## src/rtl/xm23_pkg.sv

```systemverilog
// Constants and types shared by the XM23 CPU and its execution controller.
package xm23_pkg;

  localparam int unsigned XM23_ADDR_W  = 16;
  localparam int unsigned EXEC_STATE_W = 2;

  typedef enum logic [EXEC_STATE_W-1:0] {
    EX_HALT  = 2'd0,
    EX_STEP  = 2'd1,
    EX_RUN   = 2'd2,
    EX_BREAK = 2'd3
  } exec_state_t;

  function automatic logic exec_is_halted(input exec_state_t s);
    return (s == EX_HALT) || (s == EX_BREAK);
  endfunction

endpackage

```

## src/rtl/key_debounce.sv

```systemverilog
// Active-low pushbutton conditioner: 2-FF synchronizer, counting debouncer and
// a single-cycle pulse on each accepted press.
module key_debounce #(
  parameter int unsigned DEBOUNCE_CYCLES = 500000
) (
  input  logic CLOCK_50,
  input  logic RST,
  input  logic key_n,
  output logic level,
  output logic fall_pulse
);

  localparam int unsigned CNT_W = $clog2(DEBOUNCE_CYCLES + 1);
  localparam logic [CNT_W-1:0] CNT_MAX = CNT_W'(DEBOUNCE_CYCLES);

  logic             r_s1, r_s2, r_hist;
  logic [CNT_W-1:0] r_cnt;
  logic             r_level, r_fall, r_armed;
  logic             w_same, w_sat;

  assign w_same = (r_s2 == r_hist);
  assign w_sat  = (r_cnt == CNT_MAX);

  // r_cnt counts consecutive samples equal to r_hist. A fall is only reported
  // once a released level has been accepted, so a key held through reset
  // stays silent until it is let go and pressed again.
  always_ff @(posedge CLOCK_50 or posedge RST) begin
    if (RST) begin
      r_s1    <= 1'b1;
      r_s2    <= 1'b1;
      r_hist  <= 1'b1;
      r_cnt   <= '0;
      r_level <= 1'b1;
      r_fall  <= 1'b0;
      r_armed <= 1'b0;
    end else begin
      r_s1   <= key_n;
      r_s2   <= r_s1;
      r_hist <= r_s2;
      r_fall <= 1'b0;
      if (!w_same)
        r_cnt <= CNT_W'(1);
      else if (!w_sat)
        r_cnt <= r_cnt + 1'b1;
      if (w_sat) begin
        r_level <= r_hist;
        if (r_hist)
          r_armed <= 1'b1;
        if (r_level && !r_hist && r_armed)
          r_fall <= 1'b1;
      end
    end
  end

  assign level      = r_level;
  assign fall_pulse = r_fall;

endmodule

```

## src/rtl/xm23_exec_ctrl.sv

```systemverilog
// XM23 run/step/breakpoint controller: gates the CPU clock enable from a
// debounced step key, a run switch and a single address breakpoint.
module xm23_exec_ctrl
  import xm23_pkg::*;
#(
  parameter int unsigned DEBOUNCE_CYCLES = 500000,
  parameter int unsigned AW              = XM23_ADDR_W
) (
  input  logic                    CLOCK_50,
  input  logic                    RST,
  input  logic                    step_key,
  input  logic                    run_sw,
  input  logic                    bkpt_en,
  input  logic [AW-1:0]           bkpt_addr,
  input  logic [AW-1:0]           pc,
  input  logic                    instr_done,
  output logic                    cpu_ce,
  output logic [EXEC_STATE_W-1:0] state,
  output logic                    halted,
  output logic                    bkpt_hit
);

  logic        w_key_level, w_key_fall, w_press;
  logic [1:0]  r_run_sync;
  logic        w_run, w_bkpt_match;
  exec_state_t r_state, w_next;
  logic        r_cpu_ce, r_halted, r_bkpt_hit;

  key_debounce #(.DEBOUNCE_CYCLES(DEBOUNCE_CYCLES)) u_step_key (
    .CLOCK_50   (CLOCK_50),
    .RST        (RST),
    .key_n      (step_key),
    .level      (w_key_level),
    .fall_pulse (w_key_fall)
  );

  // The fall pulse always coincides with a low level; the AND keeps the two
  // debouncer outputs consistent by construction.
  assign w_press = w_key_fall & ~w_key_level;

  always_ff @(posedge CLOCK_50 or posedge RST) begin
    if (RST) r_run_sync <= '0;
    else     r_run_sync <= {r_run_sync[0], run_sw};
  end

  assign w_run        = r_run_sync[1];
  assign w_bkpt_match = bkpt_en && (pc == bkpt_addr);

  always_comb begin
    w_next = r_state;
    case (r_state)
      EX_HALT:  if (w_press) w_next = w_run ? EX_RUN : EX_STEP;
      EX_STEP:  if (instr_done) w_next = EX_HALT;
      EX_RUN: begin
        if (instr_done) begin
          if (w_bkpt_match) w_next = EX_BREAK;
          else if (!w_run)  w_next = EX_HALT;
        end
      end
      EX_BREAK: if (w_press) w_next = EX_STEP;
      default:  w_next = EX_HALT;
    endcase
  end

  always_ff @(posedge CLOCK_50 or posedge RST) begin
    if (RST) begin
      r_state    <= EX_HALT;
      r_cpu_ce   <= 1'b0;
      r_halted   <= 1'b1;
      r_bkpt_hit <= 1'b0;
    end else begin
      r_state    <= w_next;
      r_cpu_ce   <= (w_next == EX_STEP) || (w_next == EX_RUN);
      r_halted   <= exec_is_halted(w_next);
      r_bkpt_hit <= (w_next == EX_BREAK);
    end
  end

  assign state    = r_state;
  assign cpu_ce   = r_cpu_ce;
  assign halted   = r_halted;
  assign bkpt_hit = r_bkpt_hit;

endmodule

```

## config.mk

```make
export PLATFORM = asap7
export DESIGN_NAME = xm23_exec_ctrl
export DESIGN_NICKNAME = d
export VERILOG_FILES = /design/src/rtl/xm23_pkg.sv /design/src/rtl/key_debounce.sv /design/src/rtl/xm23_exec_ctrl.sv
export SDC_FILE = /design/constraint.sdc
export NUM_CORES = 1
export LEC_CHECK = 0
export BUFFER_PORTS_ARGS = -buffer_cell BUFx2_ASAP7_75t_R
export CAP_MARGIN = 0
export CORE_MARGIN = 1.5
export CORE_UTILIZATION = 40
export CORNER = TC
export CTS_BUF_LIST = BUFx4_ASAP7_75t_R
export CTS_CLUSTER_DIAMETER = 20
export DETAILED_ROUTE_END_ITERATION = 10
export MAX_ROUTING_LAYER = M5
export PLACE_DENSITY_LB_ADDON = 0.05
export REMOVE_ABC_BUFFERS = 1
export SLEW_MARGIN = 20
export SYNTH_ARGS = -nofsm -noshare
export SYNTH_HDL_FRONTEND = slang
export SYNTH_HIERARCHICAL = 1
export SYNTH_MINIMUM_KEEP_SIZE = 0
export SYNTH_SLANG_ARGS = --single-unit
```

## constraint.sdc

```tcl
# times in ps, capacitances in fF
create_clock -name CLOCK_50 -period 460 [get_ports CLOCK_50]
set_input_delay 69 -clock CLOCK_50 [delete_from_list [all_inputs] [get_ports CLOCK_50]]
set_output_delay 69 -clock CLOCK_50 [all_outputs]
set_load 1 [all_outputs]
```

* Word-level counts from Yosys, hierarchy flattened
Index checks and enable logic that the tools add are counted.
W data, S select, Z words.
** Storage, ports and cells
- Logic and storage cells :: 46
- Bits in registers :: 32
- Input port bits :: 38
** Cells by class
- Mux-type cells :: 12
- Eq/ne operators :: 10
- Bitwise gates (word level) :: 2
- $add $sub $neg :: 1
- Reduce and logical (&&, ||, !) cells :: 9
** Operators with widths (count)
- $mux W19 :: 2
- $add A19 B1 Y19 const B :: 1
- $eq A19 B19 Y1 const B :: 1
- $eq A16 B16 Y1 :: 1
- $mux W2 :: 7
- $eq A2 B2 Y1 const B :: 4
- $pmux W2 S4 :: 1
- $eq A2 B1 Y1 const B :: 2
- $logic_not A2 Y1 :: 2
- $logic_and A1 B1 Y1 :: 3
- $logic_or A1 B1 Y1 :: 2
- $mux W1 :: 2
- $ne A2 B2 Y1 const B :: 1
- $reduce_and A2 Y1 :: 1
- $and A1 B1 Y1 :: 1
- $eq A1 B1 Y1 :: 1
- $logic_not A1 Y1 :: 1
- $not A1 Y1 :: 1

* Depth between registers and ports, before layout
Gate-level depths: netlist of the first run.
- Depth after elaboration :: 7
- Mapped depth :: 6
- Mapped depth without buffers :: 6

* Cells and area by module
The synthesis of the first run kept the hierarchy.
** By module, submodules not included
- key_debounce :: area an instance 18.035 µm², times used 1, cells an instance 114, sequential area each 9.477 µm²
- xm23_exec_ctrl :: area an instance 8.661 µm², times used 1, cells an instance 68, sequential area each 2.654 µm²

* Least setup slack after synthesis of the first run
OpenSTA, ideal clock, no wires.
- Path type :: register -> register
- Start point :: register u_step_key.r_cnt[1]
- End point :: register u_step_key.r_cnt[16]
- Data required time :: 436.6 ps
- Stages on the path, launching flop included :: 6
- Library setup time :: 23.4 ps
- Arrival :: 273.4 ps
- Setup slack :: 163.1 ps
- Path through :: DFFASRHQNx1 > OR5x1 > BUFx3 > OR5x1 > OR5x1 > AOI21x1
** Between the ends
- Word-level cells in the longest chain between the ends :: 3
- Elaborated cells between the ends (all ways) :: 5
- Classes of those cells :: add/sub: 1; eq/ne: 2; mux: 2
** Ends and longest elaborated chain
- start, declared :: RTL line key_debounce.sv:17 : logic [CNT_W-1:0] r_cnt;
- start signal, assigned :: RTL line key_debounce.sv:44 : r_cnt <= r_cnt + 1'b1;
- $add A19 B1 Y19 :: RTL line key_debounce.sv:44
- $mux W19 :: RTL line key_debounce.sv:43 : else if (!w_sat)
- $mux W19 :: RTL line key_debounce.sv:41 : if (!w_same)
Several ways; a longest one is shown, not always the timed one. The select of a mux whose other input is x is not followed.
A chain may end at the register's enable or synchronous reset.

* Worst setup path after layout of the first run
- Start point :: register u_step_key.r_cnt[0]
- End point :: register u_step_key.r_cnt[16]
The elaborated chain is that of the path after synthesis.

==> results.sh, run 1 <==
export IMPL_vias=1905
export IMPL_yosys_warnings=33
export IMPL_synth_top_area_cell="DFFASRHQNx1"
export IMPL_nets=293
export IMPL_crit_arrival_ps=355
export IMPL_cts_buffers=5
export IMPL_portBuffers=42
export IMPL_totalWireLength_um=493
export IMPL_final_util_pct=51.6
export IMPL_fp_coreArea_um2=63.8
export IMPL_dpl_hpwl_um=393
export IMPL_cts_resized=0
export IMPL_yosysUniqueCellTypes=36
export IMPL_synth_ff_type="DFFASRHQNx1"
export IMPL_cts_hold_buf=0
export IMPL_yosysMostFrequentCell="DFFASRHQNx1"
export IMPL_power_leakage_nw=21.4
export IMPL_yosys_area_top_type_share_pct=45.4
export IMPL_setup_violations=0
export IMPL_tns_ps=0
export IMPL_wl_per_cell_um=1.57
export IMPL_critPathCaptureType="flop"
export IMPL_clk_pin_slew_worst_paths_ps=22
export IMPL_skew_ps=3.63
export IMPL_synth_seq_cells=32
export IMPL_io_pins=43
export IMPL_dieArea_um2=125
export IMPL_overflow=0
export IMPL_tightest_slew_ps=219
export IMPL_area_growth_syn_to_layout_pct=23.5
export IMPL_postCtsSetupBuffers=0
export IMPL_min_path_type="primary input to flop"
export IMPL_drv_cap=0
export IMPL_fp_dieH_um=11.2
export IMPL_start_util_pct=41.8
export IMPL_slew_headroom_pct=31.5
export IMPL_clk_path_buf_depth=2
export IMPL_gp_congestion=0.521
export IMPL_grt_pass1_vias=1697
export IMPL_timing_hold_violations_final=0
export IMPL_drv_slew=0
export IMPL_ir_drop_uv=1300
export IMPL_synthTopCellsByCount="DFFASRHQNx1, INVx1, NAND2x1, AND3x1, XOR2x2"
export IMPL_fmax_mhz=3160
export IMPL_grt_pass1_wl_um=795
export IMPL_fillers=366
export IMPL_clockRootBuffer="BUFx4"
export IMPL_clock_latency_ps=55
export IMPL_yosys_top_cells_area="DFFASRHQNx1, XOR2x2, NAND2x1"
export IMPL_dr_first_iter_drc_count=68
export IMPL_worstPathRequired_ps=498
export IMPL_grt_max_degree=26
export IMPL_crit_type="flop to flop"
export IMPL_cts_tree="built"
export IMPL_power_per_cell_area_nw_per_um2=4110
export IMPL_syn_instance_count=182
export IMPL_drive_gt1_share_pct=33.2
export IMPL_ys_seq_area_share_pct=45.4
export IMPL_period_share_pct=68.9
export IMPL_ant_nets=0
export IMPL_rsz0062_at_grt="false"
export IMPL_cts_sinks=32
export IMPL_min_period_ps=317
export IMPL_rows=29
export IMPL_first_pass_iters=3
export IMPL_ys_async_sr_fraction_pct=100
export IMPL_syn_area_per_cell_um2=0.147
export IMPL_crit_path_start_kind="flop"
export IMPL_antenna_cells=0
export IMPL_path_max_fanout=9
export IMPL_htreeDepth=2
export IMPL_synth_area_um2=26.7
export IMPL_drc=0
export IMPL_viasPerCell=6.07
export IMPL_grt_usage_pct=6.40
export IMPL_die_w_um=11.2
export IMPL_status="finished clean"
-- critical path, cell delays in order, from the launching register on --
cell,delay (ps)
DFFASRHQNx1,85
OR5x1,74
OR5x1,68
OR5x1,57
AOI21x1,15
-- placed cells by master, fill, tap and decap left out, types with 2 or more instances in the layout --
| cell type | instances |
|---|---|
| BUFx4 | 5 |
| AND3x1 | 13 |
| TIEHIx1 | 32 |
| AND5x1 | 2 |
| AOI21x1 | 3 |
| AO21x1 | 5 |
| XOR2x2 | 11 |
| OR2x2 | 5 |
| OA21x2 | 3 |
| OA211x2 | 3 |
| OR3x1 | 7 |
| NAND2x1 | 15 |
| XNOR2x2 | 3 |
| OR5x1 | 5 |
| BUFx2 | 42 |
| INVx2 | 2 |
| AND2x2 | 3 |
| AND4x1 | 4 |
| DFFASRHQNx1 | 32 |
| OR4x1 | 8 |
| NOR2x1 | 5 |
| OAI21x1 | 7 |
| INVx1 | 26 |
| AO221x1 | 2 |
-- layout make-up --
type                       instances  area [um^2]  area share (%)
tap                               58         1.69            5.13
timing repair buffer              42         3.06            9.29
tie                               32         1.40            4.25
inverter                          26         1.14            3.45
multi-input combinational        116         12.8            38.9
clock buffer                       5        0.510            1.55
clock inverter                     3        0.219           0.663
sequential                        32         12.1            36.8
-- power by group --
part	leakage, nW	total [mW]	internal (mW)	switching, mW
logic	15.7	0.0264	0.0145	0.0118
registers	4.84	0.0569	0.0532	0.00369
clock network	0.827	0.0520	0.0221	0.0299
total	21.4	0.135	0.0899	0.0454
-- flip-flops by register name (all words and copies together) (netlist names) --
signal	count
u_step_key/r_cnt	19
r_run_sync	2
state	2
bkpt_hit	1
cpu_ce	1
halted	1
u_step_key/fall_pulse	1
u_step_key/level	1
u_step_key/r_armed	1
u_step_key/r_hist	1
u_step_key/r_s1	1
u_step_key/r_s2	1
-- routing by layer --
layer / global-route usage (%) / share of wire (%) / vias up / routed length [um]
M7: - / 0 / - / 0
M6: - / 0 / 0 / 0
M5: 1.80 / 3.9 / 0 / 19
M4: 1.94 / 11 / 21 / 52
M3: 8.79 / 45 / 109 / 223
M2: 11.7 / 40 / 1036 / 198
M1: - / - / 739 / -
-- final timing paths --
path / start / to / slack (ps) / cells after the start
setup / recovery: u_step_key/r_cnt[0] / u_step_key/r_cnt[16] / 143 / 4
hold / removal: run_sw / r_run_sync[0] / 12 / 1
setup reg to reg: u_step_key/r_cnt[0] / u_step_key/r_cnt[16] / 143 / 4
hold reg to reg: r_run_sync[0] / r_run_sync[1] / 46 / 1
max in group asynchronous: RST / u_step_key/r_hist / 305 / 2
min in group asynchronous: RST / r_run_sync[0] / 22 / 2
-- stage by stage --
step,hold WS [ps],setup slack (ps),total power [mW],instance area [um^2],cells
finish,12.4,143,0.135,33.0,314
global route,9.30,137,0.141,33.0,314
CTS,11.3,145,0.137,33.0,314
detailed placement,47.1,142,0.0849,32.2,306
global placement,46.7,148,0.0847,32.2,306
floorplan,46.6,159,0.0765,27.5,206
-- kinds of logic after synthesis --
group           synth area share (%)
compound gates                  13.7
xor+xnor                        9.07
flops                           45.4
other cells                    0.328
simple gates                    25.2
buf+inv                         6.23
Power figures use the tool's default switching activity.
==> run 2, diff against run 1 <==
==> constraint.sdc (replaced) <==
# times in ps, capacitances in fF
create_clock -name CLOCK_50 -period 270 [get_ports CLOCK_50]
set_input_delay 40.5 -clock CLOCK_50 [delete_from_list [all_inputs] [get_ports CLOCK_50]]
set_output_delay 40.5 -clock CLOCK_50 [all_outputs]
set_load 1 [all_outputs]
==> results.sh, run 2 (synthesized netlist as in run 1, its figures left out) <==
export IMPL_power_per_cell_area_nw_per_um2=6870
export IMPL_dpl_hpwl_um=412
export IMPL_fmax_mhz=3810
export IMPL_wl_m3_um=235
export IMPL_grt_pass1_vias=1848
export IMPL_fp_coreArea_um2=63.8
export IMPL_grt_pass1_wl_um=831
export IMPL_cts_tree="built"
export IMPL_tightest_slew_ps=153
export IMPL_min_period_ps=262
export IMPL_final_common_cell="BUFx2"
export IMPL_clock_latency_ps=55
export IMPL_wl_per_cell_um=1.54
export IMPL_first_pass_iters=3
export IMPL_path_max_fanout=4
export IMPL_area_growth_syn_to_layout_pct=30.1
export IMPL_start_util_pct=41.8
export IMPL_totalWireLength_um=515
export IMPL_grt_usage_pct=6.60
export IMPL_dieArea_um2=125
export IMPL_top_register="u_step_key/r_cnt"
export IMPL_power_leakage_nw=24.7
export IMPL_worst_r2r_endpoint="u_step_key/r_cnt[12]"
export IMPL_worstPathRequired_ps=308
export IMPL_fp_dieH_um=11.2
export IMPL_critPathCaptureType="flop"
export IMPL_drv_cap=0
export IMPL_m2Wirelength_um=202
export IMPL_rrSetupSlack_ps=8
export IMPL_io_pins=43
export IMPL_instances_no_fill=335
export IMPL_crit_arrival_ps=301
export IMPL_final_cell_mix="BUFx2, DFFASRHQNx1, TIEHIx1, INVx1, BUFx3"
export IMPL_min_path_type="primary input to asynchronous set/reset pin"
export IMPL_skew_ps=3.66
export IMPL_clk_path_buf_depth=2
export IMPL_crit_path_start_kind="flop"
export IMPL_viasPerCell=5.94
export IMPL_crit_slowest_cell="DFFASRHQNx1"
export IMPL_p_total_mw=0.239
export IMPL_nets=314
export IMPL_path_cells="OR4x1 -> OR5x1 -> BUFx3 -> XOR2x2 -> AND2x2"
export IMPL_portBuffers=42
export IMPL_slew_headroom_pct=52.1
export IMPL_timing_hold_violations_final=0
export IMPL_largest_reg_flops=19
export IMPL_dr_first_iter_drc_count=56
export IMPL_drive_gt1_share_pct=38.3
export IMPL_setup_violations=0
export IMPL_rsz0062_at_grt="false"
export IMPL_drv_slew=0
export IMPL_clk_pin_slew_worst_paths_ps=24
export IMPL_ir_drop_uv=2100
export IMPL_grt_max_degree=18
export IMPL_crit_type="flop to flop"
export IMPL_drc=0
export IMPL_gp_congestion=0.528
export IMPL_worst_path_buf_inv=1
export IMPL_period_share_pct=97.2
export IMPL_dr_wl_m4_um=54
export IMPL_antenna_cells=0
export IMPL_critPathMaxStageDelay_ps=69
export IMPL_cts_resized=0
export IMPL_timing_rr_start="u_step_key/r_cnt[10]"
export IMPL_cts_buffers=5
export IMPL_die_w_um=11.2
export IMPL_tns_ps=0
export IMPL_clockRootBuffer="BUFx4"
export IMPL_placed_cells=320
export IMPL_reg2reg_depth=5
export IMPL_rows=29
export IMPL_overflow=0
export IMPL_status="finished clean"
export IMPL_htreeDepth=2
export IMPL_ant_nets=0
export IMPL_cts_sinks=32
export IMPL_vias=1990
export IMPL_critPathTopFamily="simple AND/OR/NAND/NOR gates"
==> run 2: timing repair <==
action                     4_1_cts  5_1_grt
setup buffers                    0        2
hold endpoints to repair         8        1
setup endpoints to repair        0        2
hold buffers                     4        1
==> run 2: tightest hold or removal path, stage by stage <==
cell	delay [ps]
BUFx2	15
BUFx2	18
INVx1	26
==> run 2: metrics by stage <==
| stage | util, % | hold WS [ps] | setup slack (ps) | cell area [um^2] |
|---|---|---|---|---|
| global route | 54.4 | 11.7 | 0.721 | 34.7 |
| floorplan | - | 30.1 | -30.6 | 27.5 |
| CTS | 54.0 | 0.367 | 0.228 | 34.5 |
| detailed placement | 52.4 | 46.0 | 4.61 | 33.5 |
| finish | 54.4 | 8.76 | 7.63 | 34.7 |
| global placement | 52.4 | 46.0 | 6.12 | 33.5 |
==> run 2: cell type report <==
type,instances,area [um^2]
sequential,32,12.1
tap,58,1.69
clock inverter,3,0.219
timing repair buffer,63,4.83
clock buffer,5,0.510
tie,32,1.40
multi-input combinational,116,12.8
fill,365,29.1
inverter,26,1.14
==> run 2: report_power, final <==
part           total [mW]  internal [mW]  switching, mW
Clock              0.0906         0.0377         0.0529
Combinational      0.0546         0.0296         0.0250
Sequential         0.0934         0.0906        0.00274
Total               0.239          0.158         0.0807
==> run 2: worst max path at each step <==
stage | start | endpoint | slack [ps] | cells past startpoint
3_5_place_dp | u_step_key/r_cnt[10] | u_step_key/r_cnt[12] | 5 | 5
5_1_grt | u_step_key/r_cnt[10] | u_step_key/r_cnt[12] | 0.7 | 5
6_report | u_step_key/r_cnt[10] | u_step_key/r_cnt[12] | 8 | 5
4_1_cts | u_step_key/r_cnt[10] | u_step_key/r_cnt[12] | 0.2 | 5
3_3_place_gp | u_step_key/r_cnt[10] | u_step_key/r_cnt[12] | 6 | 5
2_1_floorplan | u_step_key/r_cnt[0] | u_step_key/r_cnt[16] | -31 | 4
==> run 2: layer usage <==
metal	GRT usage (%)	vias to the layer above	part of all wire, %
M6	-	0	0
M5	1.67	0	4.3
M4	1.90	21	10
M3	9.66	111	46
M1	-	782	-
M2	11.6	1076	39
M7	-	-	0
==> run 3, diff against run 2 <==
--- a/config.mk
+++ b/config.mk
@@ -19,6 +19,4 @@
 export SLEW_MARGIN = 20
 export SYNTH_ARGS = -nofsm -noshare
 export SYNTH_HDL_FRONTEND = slang
-export SYNTH_HIERARCHICAL = 1
-export SYNTH_MINIMUM_KEEP_SIZE = 0
 export SYNTH_SLANG_ARGS = --single-unit
==> results.sh, run 3 <==
export IMPL_status="complete, but fails checks"
export IMPL_violations="negative setup slack"
export IMPL_totalWireLength_um=465
export IMPL_critPathMaxStageDelay_ps=63
export IMPL_area_growth_syn_to_layout_pct=35.8
export IMPL_clockRootBuffer="BUFx4"
export IMPL_overflow=0
export IMPL_synthTopCellsByCount="DFFASRHQNx1, INVx1, AND3x1, NAND2x1, XOR2x2"
export IMPL_critPathCaptureType="flop"
export IMPL_fp_coreArea_um2=62.2
export IMPL_tightest_slew_ps=132
export IMPL_min_period_ps=306
export IMPL_instances_no_fill=337
export IMPL_crit_type="flop to flop"
export IMPL_vias=1888
export IMPL_placed_area_um2=33.2
export IMPL_skew_ps=4.63
export IMPL_fmax_mhz=3270
export IMPL_path_cells="OR5x2 -> OR3x2 -> OR4x2 -> OR4x1 -> XNOR2x1 -> AND2x4"
export IMPL_worstPathRequired_ps=307
export IMPL_setup_violations=5
export IMPL_tns_ps=-98.2
export IMPL_drive_gt1_share_pct=40.1
export IMPL_clock_latency_ps=55
export IMPL_setup_slack_ps=-35.8
export IMPL_m2Wirelength_um=167
export IMPL_rows=29
export IMPL_cts_buffers=5
export IMPL_final_common_cell="BUFx2"
export IMPL_synth_ff_type="DFFASRHQNx1"
export IMPL_crit_arrival_ps=343
export IMPL_yosys_area_share_adder_pct=0
export IMPL_portBuffers=42
export IMPL_ys_async_sr_fraction_pct=100
export IMPL_slew_headroom_pct=58.8
export IMPL_grt_pass1_wl_um=763
export IMPL_rsz0062_at_grt="true"
export IMPL_nets=316
export IMPL_grt_usage_pct=6.37
export IMPL_viasPerCell=5.60
export IMPL_syn_instance_count=173
export IMPL_synth_compound_area_share_pct=12.6
export IMPL_yosys_top_cells_area="DFFASRHQNx1, XOR2x2, AND3x1"
export IMPL_top_register="u_step_key.r_cnt"
export IMPL_path_max_fanout=3
export IMPL_synth_top_area_cell="DFFASRHQNx1"
export IMPL_synthSimpleGateAreaFrac_pct=25.2
export IMPL_power_leakage_nw=26.2
export IMPL_drc=0
export IMPL_synth_xor_area_share_pct=8.29
export IMPL_gp_congestion=0.560
export IMPL_dr_wl_m4_um=24
export IMPL_clk_path_buf_depth=2
export IMPL_ant_nets=0
export IMPL_synth_area_um2=25.3
export IMPL_synth_comb_area_leader="simple AND/OR/NAND/NOR gates"
export IMPL_drv_slew=0
export IMPL_period_share_pct=113
export IMPL_yosysMostFrequentCell="DFFASRHQNx1"
export IMPL_final_cell_mix="BUFx2, DFFASRHQNx1, TIEHIx1, INVx1, BUFx3"
export IMPL_yosysUniqueCellTypes=31
export IMPL_start_util_pct=40.7
export IMPL_clk_pin_slew_worst_paths_ps=22
export IMPL_dr_first_iter_drc_count=22
export IMPL_ys_seq_area_share_pct=47.9
export IMPL_dpl_hpwl_um=392
export IMPL_io_pins=43
export IMPL_drv_cap=0
export IMPL_yosys_warnings=1
export IMPL_yosys_area_top_type_share_pct=47.9
export IMPL_crit_path_start_kind="flop"
export IMPL_cts_sinks=32
export IMPL_antenna_cells=0
export IMPL_placed_cells=324
export IMPL_finalInstanceArea_um2=34.4
export IMPL_largest_reg_flops=19
export IMPL_synth_seq_cells=32
export IMPL_ir_drop_uv=1690
export IMPL_wl_per_cell_um=1.38
export IMPL_syn_area_per_cell_um2=0.146
export IMPL_crit_slowest_cell="DFFASRHQNx1"
export IMPL_min_path_type="primary input to flop"
export IMPL_power_per_cell_area_nw_per_um2=6680
export IMPL_dieArea_um2=120
export IMPL_grt_max_degree=15
export IMPL_cts_tree="built"
export IMPL_die_w_um=11.0
export IMPL_htreeDepth=2
export IMPL_first_pass_iters=3
export IMPL_wl_m3_um=208
export IMPL_fp_dieH_um=11.0
export IMPL_timing_hold_violations_final=0
export IMPL_grt_pass1_vias=1831
[run 3: layout make-up]
type	instances	area (um^2)
sequential	32	12.1
multi-input combinational	108	11.7
tap	58	1.69
fill	340	27.8
tie	32	1.40
clock inverter	3	0.175
timing repair buffer	70	5.54
inverter	29	1.27
clock buffer	5	0.510
[run 3: metal layers]
metal,GRT usage (%),up-vias,part of all wire (%)
M7,-,-,0
M6,-,0,0
M5,4.41,0,14
M4,1.65,49,5.2
M3,9.16,77,45
M2,9.09,1003,36
M1,-,759,-
[run 3: final timing paths]
path                                     start                    to  slack (ps)  cells after the start
min reg2reg                      r_run_sync[0]         r_run_sync[1]          47                      1
max in group asynchronous                  RST    u_step_key.r_armed         177                      3
min in group asynchronous                  RST         r_run_sync[0]          12                      2
max reg2reg                u_step_key.r_cnt[1]  u_step_key.r_cnt[18]         -36                      6
max                        u_step_key.r_cnt[1]  u_step_key.r_cnt[18]         -36                      6
min                                     run_sw         r_run_sync[0]           2                      2
[run 3: what timing repair did]
| action | 4_1_cts | 5_1_grt |
|---|---|---|
| endpoints found under the setup margin | 5 | 5 |
| hold buffers | 2 | 0 |
| endpoints found under the hold margin | 2 | 0 |
| pin swaps | 5 | 1 |
| gates resized for setup | 0 | 1 |
| setup buffers | 1 | 2 |
[run 3: critical path, delay by kind of cell, from the launching register on]
kind                      cells  cell delay [ps]
xor gates and xnor gates      1               16
and+or+nand+nor               5              209
DFF                           1               63
[run 3: logic make-up after synthesis]
kind of cell	Yosys count
simple gates	68
other cells	1
flops	32
xor+xnor	13
buf+inv	32
compound gates	27
[run 3: where the power goes]
group | leakage [nW] | internal (mW) | total, mW | switching, mW
Sequential | 4.84 | 0.0907 | 0.0932 | 0.00248
Clock | 0.750 | 0.0362 | 0.0842 | 0.0480
Combinational | 20.6 | 0.0284 | 0.0523 | 0.0239
Total | 26.2 | 0.155 | 0.230 | 0.0743
[run 3: stage by stage]
step | utilization [%] | worst slack (ps) | power, mW | hold slack (ps)
2_1_floorplan | - | -69.8 | 0.125 | 30.1
3_3_place_gp | 53.5 | -34.7 | 0.145 | 46.0
3_5_place_dp | 53.5 | -36.9 | 0.145 | 46.0
4_1_cts | 54.9 | -35.1 | 0.230 | 1.65
5_1_grt | 55.3 | -44.5 | 0.239 | 0.224
6_report | 55.3 | -35.8 | 0.230 | 2.28
